===== src/rtl/simon_pkg.sv =====
// Shared constants for the generated-sequence Simon controller: state codes,
// LFSR taps and the width helpers used by the interface and the RTL.
package simon_pkg;

  localparam logic [2:0] S_IDLE     = 3'd0;
  localparam logic [2:0] S_GEN      = 3'd1;
  localparam logic [2:0] S_PLAY_ON  = 3'd2;
  localparam logic [2:0] S_PLAY_OFF = 3'd3;
  localparam logic [2:0] S_WAIT     = 3'd4;
  localparam logic [2:0] S_CHECK    = 3'd5;
  localparam logic [2:0] S_ERROR    = 3'd6;
  localparam logic [2:0] S_WIN      = 3'd7;

  localparam logic [15:0] LFSR_TAPS = 16'hB400;

  // Never returns less than 1 so single-value ranges still get a real bit.
  function automatic int clog2(input int value);
    int r;
    r = 0;
    while ((1 << r) < value) r = r + 1;
    return (r < 1) ? 1 : r;
  endfunction

  function automatic int max3(input int a, input int b, input int c);
    int m;
    m = (a > b) ? a : b;
    return (m > c) ? m : c;
  endfunction

endpackage


===== src/rtl/simon_fsm_gen_if.sv =====
// Player/display side bus of the Simon controller; the FSM uses the slave
// modport, whoever drives buttons and watches LEDs uses the master modport.
interface simon_fsm_gen_if
  import simon_pkg::*;
#(
  parameter int NUM_CH  = 4,
  parameter int MAX_LEN = 16
);

  localparam int CW = clog2(NUM_CH);
  localparam int IW = clog2(MAX_LEN + 1);

  logic              start;
  logic              btn_valid;
  logic [CW-1:0]     btn_val;
  logic [NUM_CH-1:0] led;
  logic              error_led;
  logic              win_led;
  logic [IW-1:0]     round_out;
  logic [2:0]        state;

  modport master (
    output start, btn_valid, btn_val,
    input  led, error_led, win_led, round_out, state
  );

  modport slave (
    input  start, btn_valid, btn_val,
    output led, error_led, win_led, round_out, state
  );

endinterface


===== src/rtl/simon_lfsr.sv =====
// Free-running 16-bit Galois LFSR (right-shifting, taps applied when the
// outgoing bit is 1); steps on every clk_tick edge.
module simon_lfsr
  import simon_pkg::*;
#(
  parameter logic [15:0] SEED = 16'hACE1,
  parameter logic [15:0] TAPS = LFSR_TAPS
) (
  input  logic        clk_tick,
  input  logic        reset_n,
  output logic [15:0] q
);

  logic [15:0] q_q;
  logic [15:0] q_d;

  always_comb begin
    q_d = {1'b0, q_q[15:1]} ^ (q_q[0] ? TAPS : 16'h0000);
  end

  always_ff @(posedge clk_tick or negedge reset_n) begin
    if (!reset_n) q_q <= SEED;
    else          q_q <= q_d;
  end

  assign q = q_q;

endmodule


===== src/rtl/simon_fsm_gen.sv =====
// Simon game controller: draws a random sequence at game start, replays a
// growing prefix and checks presses. Optional macro: INPUT_TIMEOUT_EN.
module simon_fsm_gen
  import simon_pkg::*;
#(
  parameter int          NUM_CH   = 4,
  parameter int          MAX_LEN  = 16,
  parameter int          LED_HOLD = 96,
  parameter int          LED_GAP  = 16,
  parameter logic [15:0] SEED     = 16'hACE1,
  parameter int          TIMEOUT  = 500
) (
  input logic            clk_tick,
  input logic            reset_n,
  simon_fsm_gen_if.slave bus
);

  localparam int CW = clog2(NUM_CH);
  localparam int IW = clog2(MAX_LEN + 1);
  localparam int AW = clog2(MAX_LEN);
  localparam int TW = clog2(max3(LED_HOLD, LED_GAP, TIMEOUT));

  logic [2:0]    state_q, state_d;
  logic [AW-1:0] gen_idx_q, gen_idx_d;
  logic [AW-1:0] play_idx_q, play_idx_d;
  logic [AW-1:0] input_idx_q, input_idx_d;
  logic [IW-1:0] round_q, round_d;
  logic [TW-1:0] timer_q, timer_d;
  logic [CW-1:0] btn_q, btn_d;
  logic          gap_first_q, gap_first_d;
  logic [CW-1:0] seq_q [MAX_LEN];
  logic          seq_we;
  logic [15:0]   lfsr_q;
  logic [IW-1:0] play_next;
  logic [IW-1:0] input_next;

  simon_lfsr #(
    .SEED (SEED),
    .TAPS (LFSR_TAPS)
  ) u_lfsr (
    .clk_tick (clk_tick),
    .reset_n  (reset_n),
    .q        (lfsr_q)
  );

  assign play_next  = IW'(play_idx_q) + IW'(1);
  assign input_next = IW'(input_idx_q) + IW'(1);

  // gap_first marks the dark gap between a completed round and its replay,
  // after which playback restarts at index 0 instead of advancing.
  always_comb begin
    state_d     = state_q;
    gen_idx_d   = gen_idx_q;
    play_idx_d  = play_idx_q;
    input_idx_d = input_idx_q;
    round_d     = round_q;
    timer_d     = timer_q;
    btn_d       = btn_q;
    gap_first_d = gap_first_q;
    seq_we      = 1'b0;

    case (state_q)
      S_IDLE, S_ERROR, S_WIN: begin
        if (bus.start) begin
          gen_idx_d = '0;
          state_d   = S_GEN;
        end
      end

      S_GEN: begin
        seq_we = 1'b1;
        if (gen_idx_q == AW'(MAX_LEN - 1)) begin
          round_d     = IW'(1);
          play_idx_d  = '0;
          timer_d     = '0;
          gap_first_d = 1'b0;
          state_d     = S_PLAY_ON;
        end else begin
          gen_idx_d = gen_idx_q + AW'(1);
        end
      end

      S_PLAY_ON: begin
        if (timer_q == TW'(LED_HOLD - 1)) begin
          timer_d = '0;
          state_d = S_PLAY_OFF;
        end else begin
          timer_d = timer_q + TW'(1);
        end
      end

      S_PLAY_OFF: begin
        if (timer_q == TW'(LED_GAP - 1)) begin
          timer_d = '0;
          if (gap_first_q) begin
            gap_first_d = 1'b0;
            state_d     = S_PLAY_ON;
          end else if (play_next < round_q) begin
            play_idx_d = AW'(play_next);
            state_d    = S_PLAY_ON;
          end else begin
            input_idx_d = '0;
            state_d     = S_WAIT;
          end
        end else begin
          timer_d = timer_q + TW'(1);
        end
      end

      S_WAIT: begin
        if (bus.btn_valid) begin
          btn_d   = bus.btn_val;
          state_d = S_CHECK;
        end
`ifdef INPUT_TIMEOUT_EN
        else if (timer_q == TW'(TIMEOUT - 1)) begin
          state_d = S_ERROR;
        end else begin
          timer_d = timer_q + TW'(1);
        end
`endif
      end

      S_CHECK: begin
        if (btn_q != seq_q[input_idx_q]) begin
          state_d = S_ERROR;
        end else if (input_next < round_q) begin
          input_idx_d = AW'(input_next);
          timer_d     = '0;
          state_d     = S_WAIT;
        end else if (round_q != IW'(MAX_LEN)) begin
          round_d     = round_q + IW'(1);
          play_idx_d  = '0;
          timer_d     = '0;
          gap_first_d = 1'b1;
          state_d     = S_PLAY_OFF;
        end else begin
          state_d = S_WIN;
        end
      end

      default: state_d = S_IDLE;
    endcase
  end

  always_ff @(posedge clk_tick or negedge reset_n) begin
    if (!reset_n) begin
      state_q     <= S_IDLE;
      gen_idx_q   <= '0;
      play_idx_q  <= '0;
      input_idx_q <= '0;
      round_q     <= '0;
      timer_q     <= '0;
      btn_q       <= '0;
      gap_first_q <= 1'b0;
    end else begin
      state_q     <= state_d;
      gen_idx_q   <= gen_idx_d;
      play_idx_q  <= play_idx_d;
      input_idx_q <= input_idx_d;
      round_q     <= round_d;
      timer_q     <= timer_d;
      btn_q       <= btn_d;
      gap_first_q <= gap_first_d;
    end
  end

  always_ff @(posedge clk_tick or negedge reset_n) begin
    if (!reset_n) begin
      for (int i = 0; i < MAX_LEN; i++) seq_q[i] <= '0;
    end else if (seq_we) begin
      seq_q[gen_idx_q] <= lfsr_q[CW-1:0];
    end
  end

  // Outputs decode straight from state so an async reset darkens them at once.
  assign bus.led       = (state_q == S_PLAY_ON) ? (NUM_CH'(1) << seq_q[play_idx_q]) : '0;
  assign bus.error_led = (state_q == S_ERROR);
  assign bus.win_led   = (state_q == S_WIN);
  assign bus.round_out = round_q;
  assign bus.state     = state_q;

endmodule


===== src/flat_wrapper.sv =====
// flat-port wrapper written by rule: the top's interface ports become plain ports
module simon_fsm_gen_flat import simon_pkg::*;
#(
  parameter int          NUM_CH   = 4,
  parameter int          MAX_LEN  = 16,
  parameter int          LED_HOLD = 96,
  parameter int          LED_GAP  = 16,
  parameter logic [15:0] SEED     = 16'hACE1,
  parameter int          TIMEOUT  = 500
)
  (clk_tick, reset_n, bus_start, bus_btn_valid, bus_btn_val, bus_led, bus_error_led, bus_win_led, bus_round_out, bus_state);
  simon_fsm_gen_if #(.NUM_CH(NUM_CH), .MAX_LEN(MAX_LEN)) bus_i ();
  input logic clk_tick;
  input logic reset_n;
  input wire logic [$bits(bus_i.start)-1:0] bus_start;
  input wire logic [$bits(bus_i.btn_valid)-1:0] bus_btn_valid;
  input wire logic [$bits(bus_i.btn_val)-1:0] bus_btn_val;
  output wire logic [$bits(bus_i.led)-1:0] bus_led;
  output wire logic [$bits(bus_i.error_led)-1:0] bus_error_led;
  output wire logic [$bits(bus_i.win_led)-1:0] bus_win_led;
  output wire logic [$bits(bus_i.round_out)-1:0] bus_round_out;
  output wire logic [$bits(bus_i.state)-1:0] bus_state;
  assign bus_i.start = bus_start;
  assign bus_i.btn_valid = bus_btn_valid;
  assign bus_i.btn_val = bus_btn_val;
  assign bus_led = bus_i.led;
  assign bus_error_led = bus_i.error_led;
  assign bus_win_led = bus_i.win_led;
  assign bus_round_out = bus_i.round_out;
  assign bus_state = bus_i.state;
  simon_fsm_gen #(.NUM_CH(NUM_CH), .MAX_LEN(MAX_LEN), .LED_HOLD(LED_HOLD), .LED_GAP(LED_GAP), .SEED(SEED), .TIMEOUT(TIMEOUT)) u_core (.clk_tick(clk_tick), .reset_n(reset_n), .bus(bus_i));
endmodule

===== config.mk =====
export PLATFORM = asap7
export DESIGN_NAME = simon_fsm_gen_flat
export DESIGN_NICKNAME = d
export VERILOG_FILES = /design/src/rtl/simon_pkg.sv /design/src/rtl/simon_fsm_gen_if.sv /design/src/rtl/simon_lfsr.sv /design/src/rtl/simon_fsm_gen.sv /design/src/flat_wrapper.sv
export SDC_FILE = /design/constraint.sdc
export NUM_CORES = 1
export LEC_CHECK = 0
export ABC_AREA = 0
export BUFFER_PORTS_ARGS = -buffer_cell BUFx2_ASAP7_75t_R
export CORE_UTILIZATION = 62
export CORNER = BC
export DETAILED_ROUTE_END_ITERATION = 8
export PLACE_DENSITY = 0.82
export SYNTH_ARGS = -nofsm -noshare
export SYNTH_HDL_FRONTEND = slang
export SYNTH_SLANG_ARGS = --single-unit
export TNS_END_PERCENT = 10

===== constraint.sdc =====
# times in ps, capacitances in fF
create_clock -name clk_tick -period 300 [get_ports clk_tick]
set_input_delay 60 -clock clk_tick [delete_from_list [all_inputs] [get_ports clk_tick]]
set_output_delay 60 -clock clk_tick [all_outputs]
set_load 10 [all_outputs]

==> impl_results.md, run 1 <==
- Post-Syn Area per Cell: 0.130 µm²
- # setup viols final: 4
- DP Worst Slack: -4.20 ps
- Largest net degree at the start of global routing: 44
- Clock transition at path regs: 19 ps
- DRC errors left: 0
- Fin util: 0.703
- Area Overhead vs Synth: 12.0%
- Worst slew pin tran: 116 ps
- Post-Syn Area: 73.6 µm²
- Seq/Total Area, Yosys: 0.412
- Max-slew headroom: 0.638
- Synth cell types: 38
- Post-route insts no fill: 748
- Reg-to-Reg Start: u_core.input_idx_q[2]
- RSZ-0062 raised after global routing: yes
- R2R Setup Slk: 5 ps
- Startpoint types: register
- Complex-gate fraction of the synthesized area: 0.259
- Worst Slack Setup Final: -16.1 ps
- CP endpoint kind: output pin
- Initial core utilization: 0.628
- Placed insts: 728
- Clk_skew: 3.46 ps
- Reported max-cap violation count: 0
- TritonCTS clock tree: built
- Hold Fails Final Rpt: 0
- PwrDens: 6170 nW/µm²
- Vias in the first global route: 4860
- N_diodes: 0
- Largest stage delay, worst path: 44 ps
- Root Driver: BUFx4
- Synth warnings: 1
- Worst R2R Path Depth: 10
- Pins over their slew limit: 0
- Row cnt: 40
- Gpl congestion: 0.559
- P_leak: 50.6 nW
- Share of layout cells above drive strength 1: 0.274
- Worst Path Arrival: 256 ps
- Period utilization: 1.05
- Total track usage: 0.108
- Routed Antenna Nets: 0
- Die X: 12.9 µm
- Worst path slowest cell: DFFASRHQNx1
- Clock tree buffer depth: 2
- Most used cell, CP: BUFx6f
- Chip height: 12.9 µm
- Share of the synthesized area in the top cell type: 0.412
- Hold Crit Class: in -> async
- Wirelength per Cell: 1.94 µm
- Crit-path cells: BUFx6f > BUFx6f > NAND2x1 > OA211x2 > OR3x1 > OA211x2 > OR2x2 > AND3x1 > BUFx6f
- Via count: 5518
- Residual overflow from global routing: 0
- Worst Path Required: 240 ps
- Worst skew pair latency: 48 ps
- IO Port Bufs: 19
- Highest Clock Rate: 3160 MHz
- DIE AREA: 166 µm²
- Status: finished with violations
- WS Path Type: reg -> out
- Setup TNS: -62.0 ps
- TritonRoute pass-1 iters: 4
- VDD IR max: 0.00441 V
- Drt initial violations: 151
- H-tree depth: 3
- Syn Inst Count: 566
- NumNets Final: 669
- First-pass GRT wire length: 2.34 mm
- Fraction of the mapped netlist area in simple logic gates: 0.226
- Core Area: 117 µm²
- Dpl hpwl: 1.06 mm
- Worst Path Max Fanout: 9
- CTS Buf Count: 9
- Min cycle time layout: 316 ps
- Failing checks: setup timing
- Vias per cell: 7.38
- Buffers and inverters on the worst path: 3
- XOR/XNOR Fraction of Synth Area: 0.0176
- IO Count: 20
- Post-synthesis register bit count: 80
- Crit-path leading delay family: simple AND/OR/NAND/NOR gates
- Crit Reg-Reg Endpoint: u_core.timer_q[7]
- Clk sinks: 80
- Largest area contributor in the netlist: DFFASRHQNx1
- Post-Route WL: 1.45 mm
- Adder-Cell Fraction of Synth Area: 0.00357
- Top cells by area, synth: DFFASRHQNx1 41%, AO21x1 8.7%, NAND2x1 7.3%
- Main combinational cell family by area after synthesis: compound AO/OA/AOI/OAI gates
where the power goes:
group          switching (mW)  total [mW]  leakage, nW  internal [mW]
sequential                  0       0.226         8.17          0.226
combinational          0.0182      0.0202         41.1        0.00203
clock                   0.152       0.263         1.31          0.110
through the flow:
stage	power (mW)	hold WS, ps	instance area [µm²]
finish	0.509	18.6	82.4
global route	0.525	16.1	82.4
global placement	0.253	31.2	79.5
floorplan	0.243	30.8	77.1
detailed placement	0.253	31.6	79.5
CTS	0.512	17.2	82.4
routing by layer:
layer / part of all wire / track usage / wire length [µm] / vias to the layer above
M1: - / - / - / 2037
M4: 0.098 / 0.0178 / 142 / 34
M3: 0.53 / 0.230 / 775 / 375
M2: 0.34 / 0.249 / 497 / 3072
M7: 0 / 0 / 0 / -
M6: 0 / 0 / 0 / 0
M5: 0.023 / 0.0318 / 34 / 0
state kept, by name (all words and copies together), names as in the netlist:
register	cells
u_core.input_idx_q	4
u_core.gen_idx_q	4
u_core.seq_q	32
u_core.gap_first_q	1
u_core.u_lfsr.q	16
u_core.bus.round_out	5
u_core.bus.state	3
u_core.timer_q	9
u_core.btn_q	2
u_core.play_idx_q	4
layout by cell type (no fill, tap or decap), types with 7 or more instances in the layout:
cell         count
DFFASRHQNx1     80
TIEHIx1         80
AO21x1          72
INVx1           70
NAND2x1         61
OA21x2          50
OA211x2         30
AND3x1          30
OR3x1           28
NOR2x1          21
AND2x2          21
BUFx2           16
OAI21x1         15
BUFx3           14
BUFx4            9
BUFx6f           9
OR2x2            7
synthesized netlist by cell type (all sizes together):
cell type	number
OR2	7
OR3	28
NOR2	21
XNOR2	5
DFFASRHQN	80
NOR3	1
OA21	50
AND2	22
OA22	1
AND4	4
AOI221	1
AOI21	2
NAND2	61
AND5	4
INV	73
BUF	32
AO32	6
AO22	3
OA211	30
AO221	2
OAI22	1
TIEHI	1
NAND3	2
OR4	4
AO21	75
OAI21	15
XOR2	3
AND3	30
MAJ	2
how the worst max path moves through the flow:
stage	to	slack [ps]	cells after the start	startpoint
6_report	bus_led[3]	-16	9	u_core.play_idx_q[0]
5_1_grt	bus_led[3]	-24	10	u_core.play_idx_q[0]
4_1_cts	bus_led[0]	-15	9	u_core.play_idx_q[0]
3_5_place_dp	u_core.timer_q[2]	-4	10	u_core.input_idx_q[0]
3_3_place_gp	u_core.timer_q[2]	-2	10	u_core.input_idx_q[0]
2_1_floorplan	bus_led[0]	18	7	u_core.play_idx_q[0]
final cells by class:
class	count	area [µm²]
multi-input cells	380	37.3
fillers	625	34.8
flip-flops and latches	80	30.3
repair buffers	39	3.83
tie cells	80	3.50
inverters	73	3.28
well taps	80	2.33
clock buffers	11	1.22
clock inverters	5	0.671
worst reg2reg max path, stage delays in order (launching register included):
cell	delay, ps
DFFASRHQNx1	61
BUFx3	25
OR3x1	29
XNOR2x1	15
XNOR2x2	27
AO32x2	31
BUFx3	21
AOI221x1	16
OAI21x1	25
AO21x1	24
OA21x2	17
repair_timing:
action / 4_1_cts / 5_1_grt
gates cloned: 3 / 0
endpoints found under the setup margin: 14 / 9
setup buffers: 1 / 0
hold buffers: 0 / 0
resized for setup: 23 / 3
pin swaps: 3 / 3
cells by family (layout without fill, tap and decap cells):
| logic type | Yosys count | in the layout |
|---|---|---|
| AOI/OAI and AO/OA | 186 | 186 |
| xor gates and xnor gates | 8 | 8 |
| adders and majority gates | 2 | 2 |
| buffers and inverters | 105 | 128 |
| DFF | 80 | 80 |
| other | 1 | 80 |
| and+or+nand+nor | 184 | 184 |
Note: power is estimated with default switching activity, not from simulation.
==> inputs of run 2 (changes only) <==
--- a/config.mk
+++ b/config.mk
@@ -10,7 +10,7 @@
 export CORE_UTILIZATION = 62
 export CORNER = BC
 export DETAILED_ROUTE_END_ITERATION = 8
-export PLACE_DENSITY = 0.82
+export PLACE_DENSITY = 0.89
 export SYNTH_ARGS = -nofsm -noshare
 export SYNTH_HDL_FRONTEND = slang
 export SYNTH_SLANG_ARGS = --single-unit
==> run 2 against run 1 <==
Against the previous run:
- via count grew 2.0%
- register-to-register slack is essentially flat
- highest routed layer unchanged
- power grew 1.4%
- maximum frequency shrank 0.81%
- first-iteration DRC count grew 7.3%
- flip-flop and latch count is the same
- global-route usage grew 0.27 points
- the flow still finishes with violations (setup timing)
- sequential power is essentially flat
- die area is the same
- clock skew grew 0.13 ps
- largest power group unchanged
==> impl_results.md, run 2 (synthesis gave the netlist of run 1 again) <==
- Post-route cell area: 82.3 µm²
- Pins over their slew limit: 0
- H-tree depth: 3
- P_leak: 50.8 nW
- Placement Cell Area: 79.6 µm²
- Drt initial violations: 162
- Crit-path cells: BUFx10 > BUFx12f > NAND2x1 > OA211x2 > OR3x1 > AND3x1 > OR2x2 > AND3x1 > BUFx6f
- Routed Antenna Nets: 0
- Buffers and inverters on the worst path: 3
- Worst slew pin tran: 100 ps
- First-pass GRT wire length: 2.40 mm
- Startpoint types: register
- Highest-count cells in the layout ignoring fill and taps: 80 x DFFASRHQNx1, 80 x TIEHIx1, 72 x AO21x1, 69 x INVx1, 61 x NAND2x1
- DIE AREA: 166 µm²
- IO Count: 20
- Worst Path Required: 240 ps
- Net switching fraction of the power: 0.290
- Max-slew headroom: 0.687
- Share of layout cells above drive strength 1: 0.272
- IO Port Bufs: 19
- Status: finished with violations
- Post-CTS Hold Fix Bufs: 0
- RSZ-0062 raised after global routing: yes
- Row cnt: 40
- Initial core utilization: 0.628
- N_diodes: 0
- Largest net degree at the start of global routing: 57
- Min cycle time layout: 319 ps
- Crit-path leading delay family: simple AND/OR/NAND/NOR gates
- Wirelength per Cell: 1.96 µm
- Worst skew pair latency: 47 ps
- DP Worst Slack: -2.85 ps
- Combinational Power Share: 0.040
- VDD IR max: 0.00399 V
- Clk_skew: 3.59 ps
- Clock transition at path regs: 18 ps
- Clock tree buffer depth: 2
- Via count: 5626
- Worst Path Arrival: 259 ps
- R2R Setup Slk: 5 ps
- WHS: 23.8 ps
- Placed insts: 727
- Hold Crit Class: in -> reg
- Reported max-cap violation count: 0
- TritonCTS clock tree: built
- Area Overhead vs Synth: 11.8%
- Chip height: 12.9 µm
- Worst path slowest cell: DFFASRHQNx1
- Die X: 12.9 µm
- Clk sinks: 80
- Root Driver: BUFx4
- Max reg flops: 32
- PwrDens: 6270 nW/µm²
- TritonRoute pass-1 iters: 4
- NumNets Final: 668
- Failing checks: setup timing
- Period utilization: 1.06
- Core Area: 117 µm²
- Vias in the first global route: 4935
- CP endpoint kind: output pin
- Post-route insts no fill: 745
- Highest Clock Rate: 3140 MHz
- Largest stage delay, worst path: 48 ps
- Hold Fails Final Rpt: 0
- WS Path Type: reg -> out
- Residual overflow from global routing: 0
- CTS Buf Count: 9
- # setup viols final: 4
- DRC errors left: 0
- Register with the most flip-flops: u_core.seq_q
- Most used cell, CP: AND3x1
- Sequential cell fraction of total power: 0.439
- Worst Path Max Fanout: 10
- Psw: 0.149 mW
- Gpl congestion: 0.566
- Dpl hpwl: 1.06 mm
- Internal Power: 0.367 mW
- Post-Route WL: 1.46 mm
- Total track usage: 0.111
- Clock share of power: 0.522
- Vias per cell: 7.55
- Worst Slack Setup Final: -18.7 ps
## run 2: cell count changes in the layout (fill, tap and decap cells not counted)
| cell | before | now |
|---|---|---|
| BUFx3 | 14 | 12 |
| INVx2 | 2 | 4 |
| INVx4 | 2 | 0 |
| BUFx12 | 1 | 2 |
| BUFx12f | 0 | 1 |
| BUFx4 | 9 | 10 |
| BUFx6f | 9 | 8 |
| BUFx8 | 0 | 1 |
| CKINVDCx5p33 | 1 | 0 |
| INVx1 | 70 | 69 |
| INVx3 | 1 | 0 |
| INVx5 | 2 | 1 |
## run 2: repair_timing
action                     in CTS  in global routing
setup buffers                   3                  0
setup endpoints to repair      14                 12
pin swaps                       1                  1
resized for setup              16                  2
gates cloned                    1                  0
## run 2: through the flow
step / TNS, ps / utilization / total power, mW
final: -69.5 / 0.702 / 0.516
after global routing: -95.3 / 0.702 / 0.534
after CTS: -55.2 / 0.702 / 0.519
after detailed placement: -2.85 / 0.679 / 0.253
after global placement: 0 / 0.679 / 0.253
after floorplan: 0 / - / 0.243
## run 2: final timing paths
check | startpoint | to | depth (start not counted)
worst min-delay path | bus_btn_val[1] | u_core.btn_q[1] | 2
max in group asynchronous | reset_n | u_core.bus.round_out[3] | 2
worst max register to register | u_core.input_idx_q[2] | u_core.timer_q[8] | 10
min in group asynchronous | reset_n | u_core.u_lfsr.q[8] | 1
worst min register to register | u_core.u_lfsr.q[6] | u_core.u_lfsr.q[5] | 1
worst max-delay path | u_core.play_idx_q[0] | bus_led[2] | 9
## run 2: metal layers
metal | up-vias | routed length [µm] | GRT usage
M5 | 0 | 29 | 0.0286
M1 | 2034 | - | -
M4 | 37 | 150 | 0.0164
M6 | 0 | 0 | 0
M7 | - | 0 | 0
M2 | 3110 | 486 | 0.258
M3 | 445 | 791 | 0.237
## run 2: area by class of cell
cell class                      instances  area (µm²)
Multi-Input combinational cell        380        37.3
Fill cell                             588        34.9
Sequential cell                        80        30.3
Timing Repair Buffer                   38        3.88
Tie cell                               80        3.50
Inverter                               73        3.25
Tap cell                               80        2.33
Clock buffer                           13        1.63
Clock inverter                          1       0.102
## run 2: power by group through the flow
| stage | registers, mW | clock network, mW | logic, mW |
|---|---|---|---|
| finish | 0.226 | 0.269 | 0.0205 |
| global route | 0.226 | 0.285 | 0.0223 |
| CTS | 0.227 | 0.273 | 0.0198 |
| detailed placement | 0.233 | 0 | 0.0198 |
| global placement | 0.233 | 0 | 0.0196 |
| floorplan | 0.233 | 0 | 0.00934 |
